==> config.mk <==
export PLATFORM = ihp-sg13g2
export DESIGN_NAME = decoder_scan_reg
export DESIGN_NICKNAME = d
export VERILOG_FILES = /design/src/rtl/decoder_scan_reg.sv
export SDC_FILE = /design/constraint.sdc
export NUM_CORES = 1
export LEC_CHECK = 0
export ABC_AREA = 1
export ABC_CLOCK_PERIOD_IN_PS = 1100
export BUFFER_PORTS_ARGS = -buffer_cell sg13g2_buf_2
export CAP_MARGIN = 20
export CORE_AREA = 20 20 83 86
export CTS_CLUSTER_DIAMETER = 30
export DETAILED_ROUTE_END_ITERATION = 10
export DIE_AREA = 0 0 103 106
export HOLD_SLACK_MARGIN = 0.03
export PLACE_DENSITY = 0.63
export REMOVE_ABC_BUFFERS = 1
export SLEW_MARGIN = 20
export SYNTH_ARGS = -nofsm -noshare
export SYNTH_HDL_FRONTEND = slang
export SYNTH_SLANG_ARGS = --single-unit
==> constraint.sdc <==
create_clock -name clk -period 1.1 [get_ports clk]
set_input_delay 0.165 -clock clk [delete_from_list [all_inputs] [get_ports clk]]
set_output_delay 0.165 -clock clk [all_outputs]
set_load 0.05 [all_outputs]
==> src/rtl/decoder_scan_reg.sv <==
// Registered N-to-2^N one-hot decoder with an up/down scan sequencer.
// Scan steps are held for a live-sampled dwell count; wrap pulses mark the cycle the wrapped line appears.
module decoder_scan_reg #(
  parameter int N  = 2,
  parameter int DW = 4
) (
  input  logic                clk,
  input  logic                rst_n,
  input  logic [1:0]          mode,
  input  logic                en,
  input  logic [N-1:0]        sel,
  input  logic [DW-1:0]       dwell,
  output logic [(1<<N)-1:0]   out,
  output logic [N-1:0]        idx,
  output logic                valid,
  output logic                wrap
);
  localparam int L = 1 << N;
  localparam logic [L-1:0] ONE = L'(1);

  typedef enum logic [1:0] {
    OFF       = 2'b00,
    DIRECT    = 2'b01,
    SCAN_UP   = 2'b10,
    SCAN_DOWN = 2'b11
  } state_t;

  state_t        state_q, state_d;
  logic [L-1:0]  out_q, out_d;
  logic [N-1:0]  idx_q, idx_d;
  logic          valid_q, valid_d;
  logic          wrap_q, wrap_d;
  logic [DW-1:0] cnt_q, cnt_d;
  logic [DW-1:0] last_cnt;
  logic          entry;

  // dwell of 0 behaves like 1, so the terminal count is 0 in both cases
  assign last_cnt = (dwell == '0) ? '0 : dwell - 1'b1;

  always_comb begin
    state_d = state_t'(mode);
    idx_d   = idx_q;
    valid_d = valid_q;
    cnt_d   = cnt_q;
    wrap_d  = 1'b0;
    entry   = (state_d != state_q);
    case (state_d)
      OFF: begin
        valid_d = 1'b0;
        cnt_d   = '0;
      end
      DIRECT: begin
        cnt_d = '0;
        if (en) begin
          idx_d   = sel;
          valid_d = 1'b1;
        end
      end
      default: begin
        if (entry) begin
          idx_d   = sel;
          valid_d = 1'b1;
          cnt_d   = '0;
        end else if (en) begin
          // >= so a live dwell drop below the running count steps at once
          if (cnt_q >= last_cnt) begin
            cnt_d = '0;
            if (state_d == SCAN_UP) begin
              idx_d  = idx_q + 1'b1;
              wrap_d = (idx_q == {N{1'b1}});
            end else begin
              idx_d  = idx_q - 1'b1;
              wrap_d = (idx_q == '0);
            end
          end else begin
            cnt_d = cnt_q + 1'b1;
          end
        end
      end
    endcase
    out_d = valid_d ? (ONE << idx_d) : '0;
  end

  always_ff @(posedge clk) begin
    if (!rst_n) begin
      state_q <= OFF;
      out_q   <= '0;
      idx_q   <= '0;
      valid_q <= 1'b0;
      wrap_q  <= 1'b0;
      cnt_q   <= '0;
    end else begin
      state_q <= state_d;
      out_q   <= out_d;
      idx_q   <= idx_d;
      valid_q <= valid_d;
      wrap_q  <= wrap_d;
      cnt_q   <= cnt_d;
    end
  end

  assign out   = out_q;
  assign idx   = idx_q;
  assign valid = valid_q;
  assign wrap  = wrap_q;
endmodule

==> reports/results.ini, run 1 <==
[status]
status=completed

[clock_network]
clock-root-buffer=buf_2
clk_latency_ns=0.18
cts_max_path_buffers=2
cts_sinks=14
cts_buffers=3
htreeDepth=1
clk_pin_slew_ns=0.08
cts_tree=done

[setup_path]
crit_family=simple AND/OR/NAND/NOR gates
criticalPathCategory=flip-flop to flip-flop
critPathLaunchType=flip-flop
r2r_start=cnt_q[1]
arrival_ns=1.15
cp.depth=10
startpoint=cnt_q[1]
worst_r2r_endpoint=out[2]
slowest_stage=dfrbpq_2
max_stage_delay_ns=0.22
crit_top_cell=nand2_2
path_cells=nand2_2 -> nor2_2 -> nor2_2 -> nand2_2 -> nand2_2 -> buf_1 -> nand3_1 -> nand3_1 -> a21oi_2 -> nor2b_2
rr_worst_depth=10
crit_fanout=4
worst-path-buf-inv=1
worstSetupEndpointType=flip-flop
cp.required_ns=1.16
rrSetupSlack_ns=0.009
endpoint=out[2]

[logic_synthesis]
yosysSeqAreaShare=0.456
syn_area_per_cell_um2=14.2
netlist_area_um2=1500
synth-seq-cells=14
synth_area_leaders=dfrbpq_1 (46%), nand2_1 (9.2%), inv_1 (5.8%), nor2_1 (4.8%), xnor2_1 (4.8%)
yosysWarnings=1
yosys.area.top_type=dfrbpq_1
synth_flop_cell=dfrbpq_1
synth_cell_type_count=23
synth_top_area_frac=0.456
synth_cells=106

[drt]
firstDrtPassIters=4
via_per_inst=4.86
drt_iter0_drc=13
vias=743
wire_per_inst_um=17.0
highest_layer=Metal4
wl_metal3_um=1110
wl_metal2_um=1400
wirelength_um=2610
dr_wl_metal4_um=101
drc_errors=0
drt.antenna.violating_nets=0

[die]
ios=19
start_util=0.399
die_h_um=106
dieArea_um2=10900
row_count=16
core_area_um2=3770
fp.dieW_um=103
nWellTaps=0

[sta]
tns_ns=0
post-route-period-util=0.992
max_freq_mhz=917
grt_setup_unrepaired=yes
fin_crit_ns=1.09
slew_viol_final=0
hold-worst-slack_ns=0.134
worst_pin_slew_ns=0.198
setup_viol=0
final-hold-violation-count=0
clock-skew-final_ns=0.00711
drv_fanout=0
relSlewSlack=0.921

[finish]
diodes=0
fillerInstances=246
final_nets=166
seq_area_um2=693
drive_above_1_share=0.307
syn2layout_area_growth_pct=26.7
fin_area_um2=1910
multi_input_area_um2=711
fin_cells=153

[power]
p_leak_nw=121
peakVddDrop_mv=5.30
pwr_density_cell_nw_per_um2=541

[global_routing]
track_usage=0.0365
antenna_found_initial=0
grt-ovfl-total=0
grt_pass1_vias=749
grt_max_degree=9
grt_pass1_wl_um=4440

[place]
dp_hpwl_um=2120
gp_congestion=0.508
dp_cells=146
placed_cell_area_um2=1810
portBuffers=18

[min_path]
hold_path_class=primary input to flip-flop

[flow_run]
cap_violations=0

-- cells by family after synthesis --
family / after synthesis / synth area share
compound gates: 11 / 0.0711
xor+xnor: 6 / 0.0579
buf+inv: 19 / 0.0856
flops: 14 / 0.456
other cells: 1 / 0.00483
simple gates: 55 / 0.324
-- what timing repair did --
action | in CTS | in global routing
pin swaps | 2 | 11
endpoints found under the setup margin | 5 | 7
hold buffers | 0 | 0
resized for setup | 5 | 6
setup buffers | 2 | 3
endpoints found under the hold margin | 0 | 0
-- worst min-delay path by stage --
| stage | from | end | cells after the start |
|---|---|---|---|
| after global placement | rst_n | state_q[1] | 3 |
| after global routing | rst_n | state_q[1] | 3 |
| after CTS | rst_n | state_q[1] | 3 |
| final | rst_n | state_q[1] | 3 |
| after floorplan | mode[0] | state_q[0] | 2 |
| after detailed placement | rst_n | state_q[1] | 3 |
-- worst min-delay path, stage by stage --
cell and delay (ns):
buf_2 0.07, nand2_1 0.04, inv_1 0.03
-- state kept, by name, indices dropped and copies added (netlist names) --
register,cells
cnt_q,4
state_q,2
valid,1
out,4
wrap,1
idx,2
-- where the power goes --
| group | internal [mW] | switching [mW] |
|---|---|---|
| Clock | 0.0552 | 0.104 |
| Combinational | 0.0618 | 0.0965 |
| Sequential | 0.705 | 0.00792 |
-- final cells by class --
| class | instances | area share |
|---|---|---|
| Tie cell | 14 | 0.0533 |
| Clock buffer | 3 | 0.0143 |
| Sequential cell | 14 | 0.364 |
| Timing Repair Buffer | 32 | 0.140 |
| Inverter | 18 | 0.0552 |
| Multi-Input combinational cell | 72 | 0.373 |
-- cell usage in the layout, fill, tap and decap left out --
master and n:
nand3_1 7, nand3b_1 1, a22oi_1 1, nand2_2 10
inv_2 1, nor2_2 3, inv_1 16, dfrbpq_2 4
a21oi_1 5, buf_2 22, nor2_1 8, dfrbpq_1 10
nand2b_2 1, nor3_2 1, and3_1 2, tiehi 14
nand4_1 1, nand2_1 15, nor2b_2 3, buf_1 13
nor3_1 3, o21ai_1 4, xnor2_1 5, inv_4 1
a21oi_2 1, xor2_1 1
-- through the flow --
stage           util  setup slack, ns  total power [mW]
2_1_floorplan      -           0.0705             0.831
3_5_place_dp   0.480          -0.0369             0.881
6_report       0.505          0.00900              1.03
4_1_cts        0.494          0.00191              1.04
3_3_place_gp   0.480          -0.0176             0.879
5_1_grt        0.505          -0.0787              1.08
-- cells in the mapped netlist (2+ instances only) --
cell type / number
a21oi_1: 5
and3_1: 2
dfrbpq_1: 14
inv_1: 16
nand2_1: 19
nand2_2: 6
nand3_1: 7
nor2_1: 10
nor2b_2: 3
nor3_1: 4
o21ai_1: 4
xnor2_1: 5
-- layer usage --
layer,track usage,vias up
Metal3,0.0550,19
Metal5,0,-
Metal2,0.0975,304
Metal1,-,420
Metal4,0,0
Power figures use the tool's default switching activity.
==> run 2: changes to the inputs <==
- REMOVE_ABC_BUFFERS: 1 -> unset
==> run 2 against run 1 <==
Net effect: die area stayed put; non-clock buffer count is 4 higher; power is 0.33% higher; critical endpoint is now idx[0]; the flow now finishes with violations (setup timing); critical path depth is 1 higher; cell count is 2.6% higher; combinational power hardly changed; clock power hardly changed.
==> reports/results.ini, run 2 (synthesis results as in run 1) <==
[sta]
grt_setup_unrepaired=yes
tns_ns=-0.0160  ; -0.0160 ns
drv_fanout=0  ; unchanged
final-hold-violation-count=0  ; unchanged
setup_viol=3  ; +3
fin_crit_ns=1.11  ; +0.0151 ns
slew_viol_final=0  ; unchanged
max_freq_mhz=904  ; -1.4%
setup_slack_ns=-0.00611  ; -0.0151 ns
clock-skew-final_ns=0.00967  ; +0.00257 ns
worst_pin_slew_ns=0.211  ; +0.0132 ns
post-route-period-util=1.01  ; +0.0137
hold-worst-slack_ns=0.131  ; -0.00320 ns
relSlewSlack=0.916  ; -0.00525

[die]
core_area_um2=3770  ; unchanged
ios=19  ; unchanged
row_count=16  ; unchanged
fp.dieW_um=103  ; unchanged
nWellTaps=0  ; unchanged
start_util=0.399  ; unchanged
die_h_um=106  ; unchanged
dieArea_um2=10900  ; unchanged

[place]
gp_congestion=0.513  ; +0.96%
portBuffers=18  ; unchanged
placed_cell_area_um2=1810  ; unchanged
dp_hpwl_um=2160  ; +1.8%

[min_path]
holdPathStages=3  ; unchanged
hp-start=rst_n
hold_path_class=primary input to flip-flop
min_to=state_q[1]

[setup_path]
arrival_ns=1.17  ; +0.02 ns
r2r_start=cnt_q[1]
worstSetupEndpointType=flip-flop
slowest_stage=dfrbpq_2
crit_fanout=4  ; unchanged
cp.required_ns=1.17  ; about the same
path_cells=nand2_2 -> nor2_2 -> nor2_2 -> nand2_2 -> nand2_2 -> buf_1 -> nand3_1 -> nand3_1 -> a21oi_2 -> buf_1 -> nor2_2
worst-path-buf-inv=2  ; +1
rr_worst_depth=11  ; +1
max_stage_delay_ns=0.23  ; about the same
criticalPathCategory=flip-flop to flip-flop
crit_family=simple AND/OR/NAND/NOR gates
critPathLaunchType=flip-flop
rrSetupSlack_ns=-0.006  ; -0.02 ns
worst_r2r_endpoint=idx[0]
startpoint=cnt_q[1]

[finish]
syn2layout_area_growth_pct=28.8
diodes=0  ; unchanged
fillerInstances=244  ; -0.81%
final_nets=170  ; +2.4%
finish.utilization=0.513  ; +0.00865
multi_input_area_um2=715  ; +0.51%
final_common_cell=buf_2
fin_area_um2=1940  ; +1.7%
drive_above_1_share=0.306  ; -0.00146
layout_common_cells=buf_2 (22), buf_1 (17), inv_1 (16), nand2_1 (15), tiehi (14)
seq_area_um2=693  ; unchanged

[clock_network]
cts_max_path_buffers=2  ; unchanged
clk_pin_slew_ns=0.09  ; about the same
cts_buffers=3  ; unchanged
clk_latency_ns=0.18  ; about the same
cts_tree=done
cts_sinks=14  ; unchanged
clock-root-buffer=buf_2
htreeDepth=1  ; unchanged

[global_routing]
antenna_found_initial=0  ; unchanged
grt_pass1_wl_um=4650  ; +4.9%
grt_pass1_vias=784  ; +4.7%
grt_max_degree=9  ; unchanged
track_usage=0.0389  ; +0.00241
grt-ovfl-total=0  ; unchanged

[drt]
drt.antenna.violating_nets=0  ; unchanged
drt_iter0_drc=32  ; +19
drc_errors=0  ; unchanged
via_per_inst=4.86  ; about the same
wirelength_um=2810  ; +7.9%
wire_per_inst_um=17.9  ; +5.1%
firstDrtPassIters=4  ; unchanged
vias=763  ; +2.7%

[status]
status=finished with violations
violations=setup timing

[power]
peakVddDrop_mv=5.20  ; -1.9%
power_mw=1.03  ; +0.33%
pwr_density_cell_nw_per_um2=534  ; -1.4%
p_leak_nw=119  ; -1.5%

[flow_run]
cap_violations=0  ; unchanged

==> run 2: cell types whose count changed in the layout (fill, tap and decap cells not counted) <==
| cell | previous run | this run |
|---|---|---|
| nor2_2 | 3 | 4 |
| buf_1 | 13 | 17 |
| nor2_1 | 8 | 7 |
==> run 2: routing by layer <==
metal / routed length (um) / part of all wire / GRT usage / up-vias
Metal2: 1540 / 0.55 / 0.110 / 315
Metal4: 144 / 0.051 / 0 / 0
Metal5: 0 / 0 / 0 / -
Metal3: 1130 / 0.40 / 0.0543 / 19
Metal1: - / - / - / 429
==> run 2: per-stage QoR <==
step	std cells	setup WS, ns
CTS	154	0.000793
finish	157	-0.00611
global placement	146	-0.0190
detailed placement	146	-0.0284
global route	157	-0.118
floorplan	119	0.0705
==> run 2: power by group <==
group          internal, mW  switching (mW)
sequential            0.705         0.00811
combinational        0.0630          0.0983
clock                0.0552           0.104
==> run 2: layout make-up <==
class | instances | share of cell area
timing repair buffer | 36 | 0.153
sequential | 14 | 0.358
multi-input combinational | 72 | 0.369
tie | 14 | 0.0524
inverter | 18 | 0.0543
clock buffer | 3 | 0.0140
==> run 2: tightest hold or removal path, cell delays in order <==
cell     delay, ns
buf_2         0.07
nand2_1       0.04
inv_1         0.02
==> run 2: how the worst max path moves through the flow <==
stage	endpoint	slack [ns]	depth (start not counted)
after floorplan	out[2]	0.07	8
after global placement	out[2]	-0.02	9
after detailed placement	out[2]	-0.03	9
after CTS	out[2]	0.0008	10
after global routing	out[1]	-0.12	11
final	idx[0]	-0.006	11
==> run 2: repair_timing <==
action / 4_1_cts / 5_1_grt
hold buffers: 0 / 0
cloned: 0 / 0
resized for setup: 5 / 7
pin swaps: 2 / 11
hold endpoints to repair: 0 / 0
setup buffers: 5 / 3
endpoints found under the setup margin: 3 / 8
==> run 3: changes to the inputs <==
- CELL_PAD_IN_SITES_DETAIL_PLACEMENT: unset -> 2
- CELL_PAD_IN_SITES_GLOBAL_PLACEMENT: unset -> 2
- CORE_AREA: 20 20 83 86 -> unset
- CORE_MARGIN: unset -> 20
- CORE_UTILIZATION: unset -> 33
- DIE_AREA: 0 0 103 106 -> unset
- PLACE_DENSITY: 0.63 -> 0.81
==> run 3 against run 2 <==
Net effect: the run still ends with setup timing unresolved; clock power about the same; core utilization shrank 4.7 points; power is 1.6% higher; register-to-register slack barely moved; hold slack improved by 0.0091 ns; sequential share of layout area down 1.4 points; sequential cell count is the same; combinational power rose by 11%; first-iteration DRC count decreased by 25%; setup slack improved by 0.0016 ns; die area is 5.9% higher; critical path type unchanged; sequential power about the same.
==> reports/results.ini, run 3 (synthesis results as in run 1) <==
[status]
status=finished with violations
violations=setup timing

[finish]
finish.utilization=0.466  ; -0.0471
layout_common_cells=buf_2 (23), buf_1 (23), inv_1 (15), nand2_2 (14), tiehi (14)
syn2layout_area_growth_pct=33.9
fin_area_um2=2010  ; +3.9%
drive_above_1_share=0.327  ; +0.0215
final_nets=178  ; +4.7%
diodes=0  ; unchanged
fillerInstances=307  ; +26%

[global_routing]
antenna_found_initial=0  ; unchanged
grt-ovfl-total=0  ; unchanged
grt_max_degree=8  ; -1
track_usage=0.0460  ; +0.00708
grt_pass1_wl_um=5830  ; +25%
grt_pass1_vias=914  ; +17%

[min_path]
hold_path_class=primary input to flip-flop
holdPathStages=3  ; unchanged

[clock_network]
cts_max_path_buffers=2  ; unchanged
clock-root-buffer=buf_2
htreeDepth=1  ; unchanged
clk_latency_ns=0.18  ; about the same
cts_tree=done
cts_sinks=14  ; unchanged
clk_pin_slew_ns=0.08  ; about the same
cts_buffers=3  ; unchanged

[power]
power_frac_clock=0.153  ; about the same
p_leak_nw=148  ; +24%
switching_power_uw=222  ; +5.4%
internal_power_uw=829  ; +0.63%
pwr_density_cell_nw_per_um2=522  ; -2.2%
peakVddDrop_mv=11.0  ; +110%
p_sw_frac=0.211  ; +0.00763
pwr-share-seq=0.677  ; -0.013
p_comb_frac=0.170  ; +0.014

[setup_path]
rr_worst_depth=9  ; -2
worst_r2r_endpoint=out[2]
startpoint=cnt_q[3]
r2r_start=cnt_q[3]
criticalPathCategory=flip-flop to flip-flop
crit_fanout=4  ; unchanged
critPathLaunchType=flip-flop
arrival_ns=1.17  ; about the same
worstSetupEndpointType=flip-flop
cp.required_ns=1.16  ; about the same
rrSetupSlack_ns=-0.004  ; about the same
endpoint=out[2]

[drt]
firstDrtPassIters=4  ; unchanged
drc_errors=0  ; unchanged
via_per_inst=4.98  ; +2.5%
vias=822  ; +7.7%
wire_per_inst_um=22.0  ; +23%
wirelength_um=3630  ; +29%
drt.antenna.violating_nets=0  ; unchanged
drt_iter0_drc=24  ; -25%

[die]
fp.dieW_um=108  ; +4.4%
die_h_um=108  ; +1.4%
start_util=0.348  ; -0.0502
nWellTaps=0  ; unchanged
core_area_um2=4320  ; +14%
row_count=17  ; +1
ios=19  ; unchanged
dieArea_um2=11600  ; +5.9%

[place]
dp_hpwl_um=2700  ; +25%
placed_cell_area_um2=1850  ; +2.4%
portBuffers=18  ; unchanged
gp_congestion=0.508  ; -1.0%

[sta]
fin_crit_ns=1.10  ; -0.00161 ns
slew_viol_final=0  ; unchanged
max_freq_mhz=905  ; +0.15%
tns_ns=-0.00927  ; +0.00670 ns
grt_setup_unrepaired=yes
worst_pin_slew_ns=0.184  ; -0.0272 ns
relSlewSlack=0.927  ; +0.0109
drv_fanout=0  ; unchanged
setup_viol=3  ; unchanged
clock-skew-final_ns=0.000222  ; -0.00945 ns
setup_slack_ns=-0.00450  ; +0.00161 ns
final-hold-violation-count=0  ; unchanged
post-route-period-util=1.00  ; -0.00147

[flow_run]
cap_violations=0  ; unchanged

==> run 3: cell types whose count changed in the layout (fill, tap and decap cells not counted), sizes merged <==
cell | previous run | this run
buf | 39 | 47
==> run 3: how the worst min path moves through the flow <==
| stage | from | endpoint | slack (ns) |
|---|---|---|---|
| 3_3_place_gp | rst_n | state_q[1] | 0.33 |
| 3_5_place_dp | rst_n | state_q[1] | 0.34 |
| 6_report | rst_n | state_q[0] | 0.14 |
| 5_1_grt | rst_n | state_q[1] | 0.12 |
| 2_1_floorplan | mode[0] | state_q[0] | 0.24 |
| 4_1_cts | rst_n | state_q[1] | 0.13 |
==> run 3: critical path, stage by stage (launching register included) <==
cell and delay, ns:
dfrbpq_2 0.21, buf_1 0.08, inv_1 0.04, a21oi_1 0.09, nand2_2 0.10, buf_1 0.09
nand3_1 0.03, nand3_1 0.13, a21oi_2 0.11, nor2b_2 0.12
==> run 3: per-layer routing <==
| layer | wire length (um) | track usage |
|---|---|---|
| Metal5 | 0 | 0 |
| Metal4 | 43 | 0 |
| Metal2 | 2170 | 0.128 |
| Metal3 | 1420 | 0.0644 |
==> run 3: per-stage QoR <==
stage	total power [mW]	std cells	worst slack (ns)	hold WS, ns
after detailed placement	0.892	152	-0.0795	0.337
after global placement	0.886	152	-0.0434	0.326
after floorplan	0.836	119	0.0705	0.244
final	1.05	165	-0.00450	0.140
after global routing	1.10	165	-0.127	0.118
after CTS	1.05	162	0.00786	0.135
==> run 3: repair_timing <==
| action | CTS | global route |
|---|---|---|
| hold buffers | 0 | 0 |
| resized for setup | 7 | 10 |
| pin swaps | 4 | 13 |
| cloned | 0 | 0 |
| setup buffers | 7 | 3 |
| endpoints found under the setup margin | 5 | 9 |
==> run 3: layout make-up <==
| type | instances | area, um2 | area share |
|---|---|---|---|
| Inverter | 18 | 107 | 0.0532 |
| Clock buffer | 3 | 27.2 | 0.0135 |
| Tie cell | 14 | 102 | 0.0505 |
| Sequential cell | 14 | 693 | 0.344 |
| Timing Repair Buffer | 44 | 363 | 0.180 |
| Multi-Input combinational cell | 72 | 722 | 0.359 |
==> run 3: power by group through the flow <==
stage / clock network, mW / logic, mW / registers (mW)
floorplan: 0 / 0.0799 / 0.756
global placement: 0 / 0.160 / 0.726
detailed placement: 0 / 0.165 / 0.727
CTS: 0.173 / 0.171 / 0.709
global route: 0.194 / 0.196 / 0.709
finish: 0.161 / 0.178 / 0.712
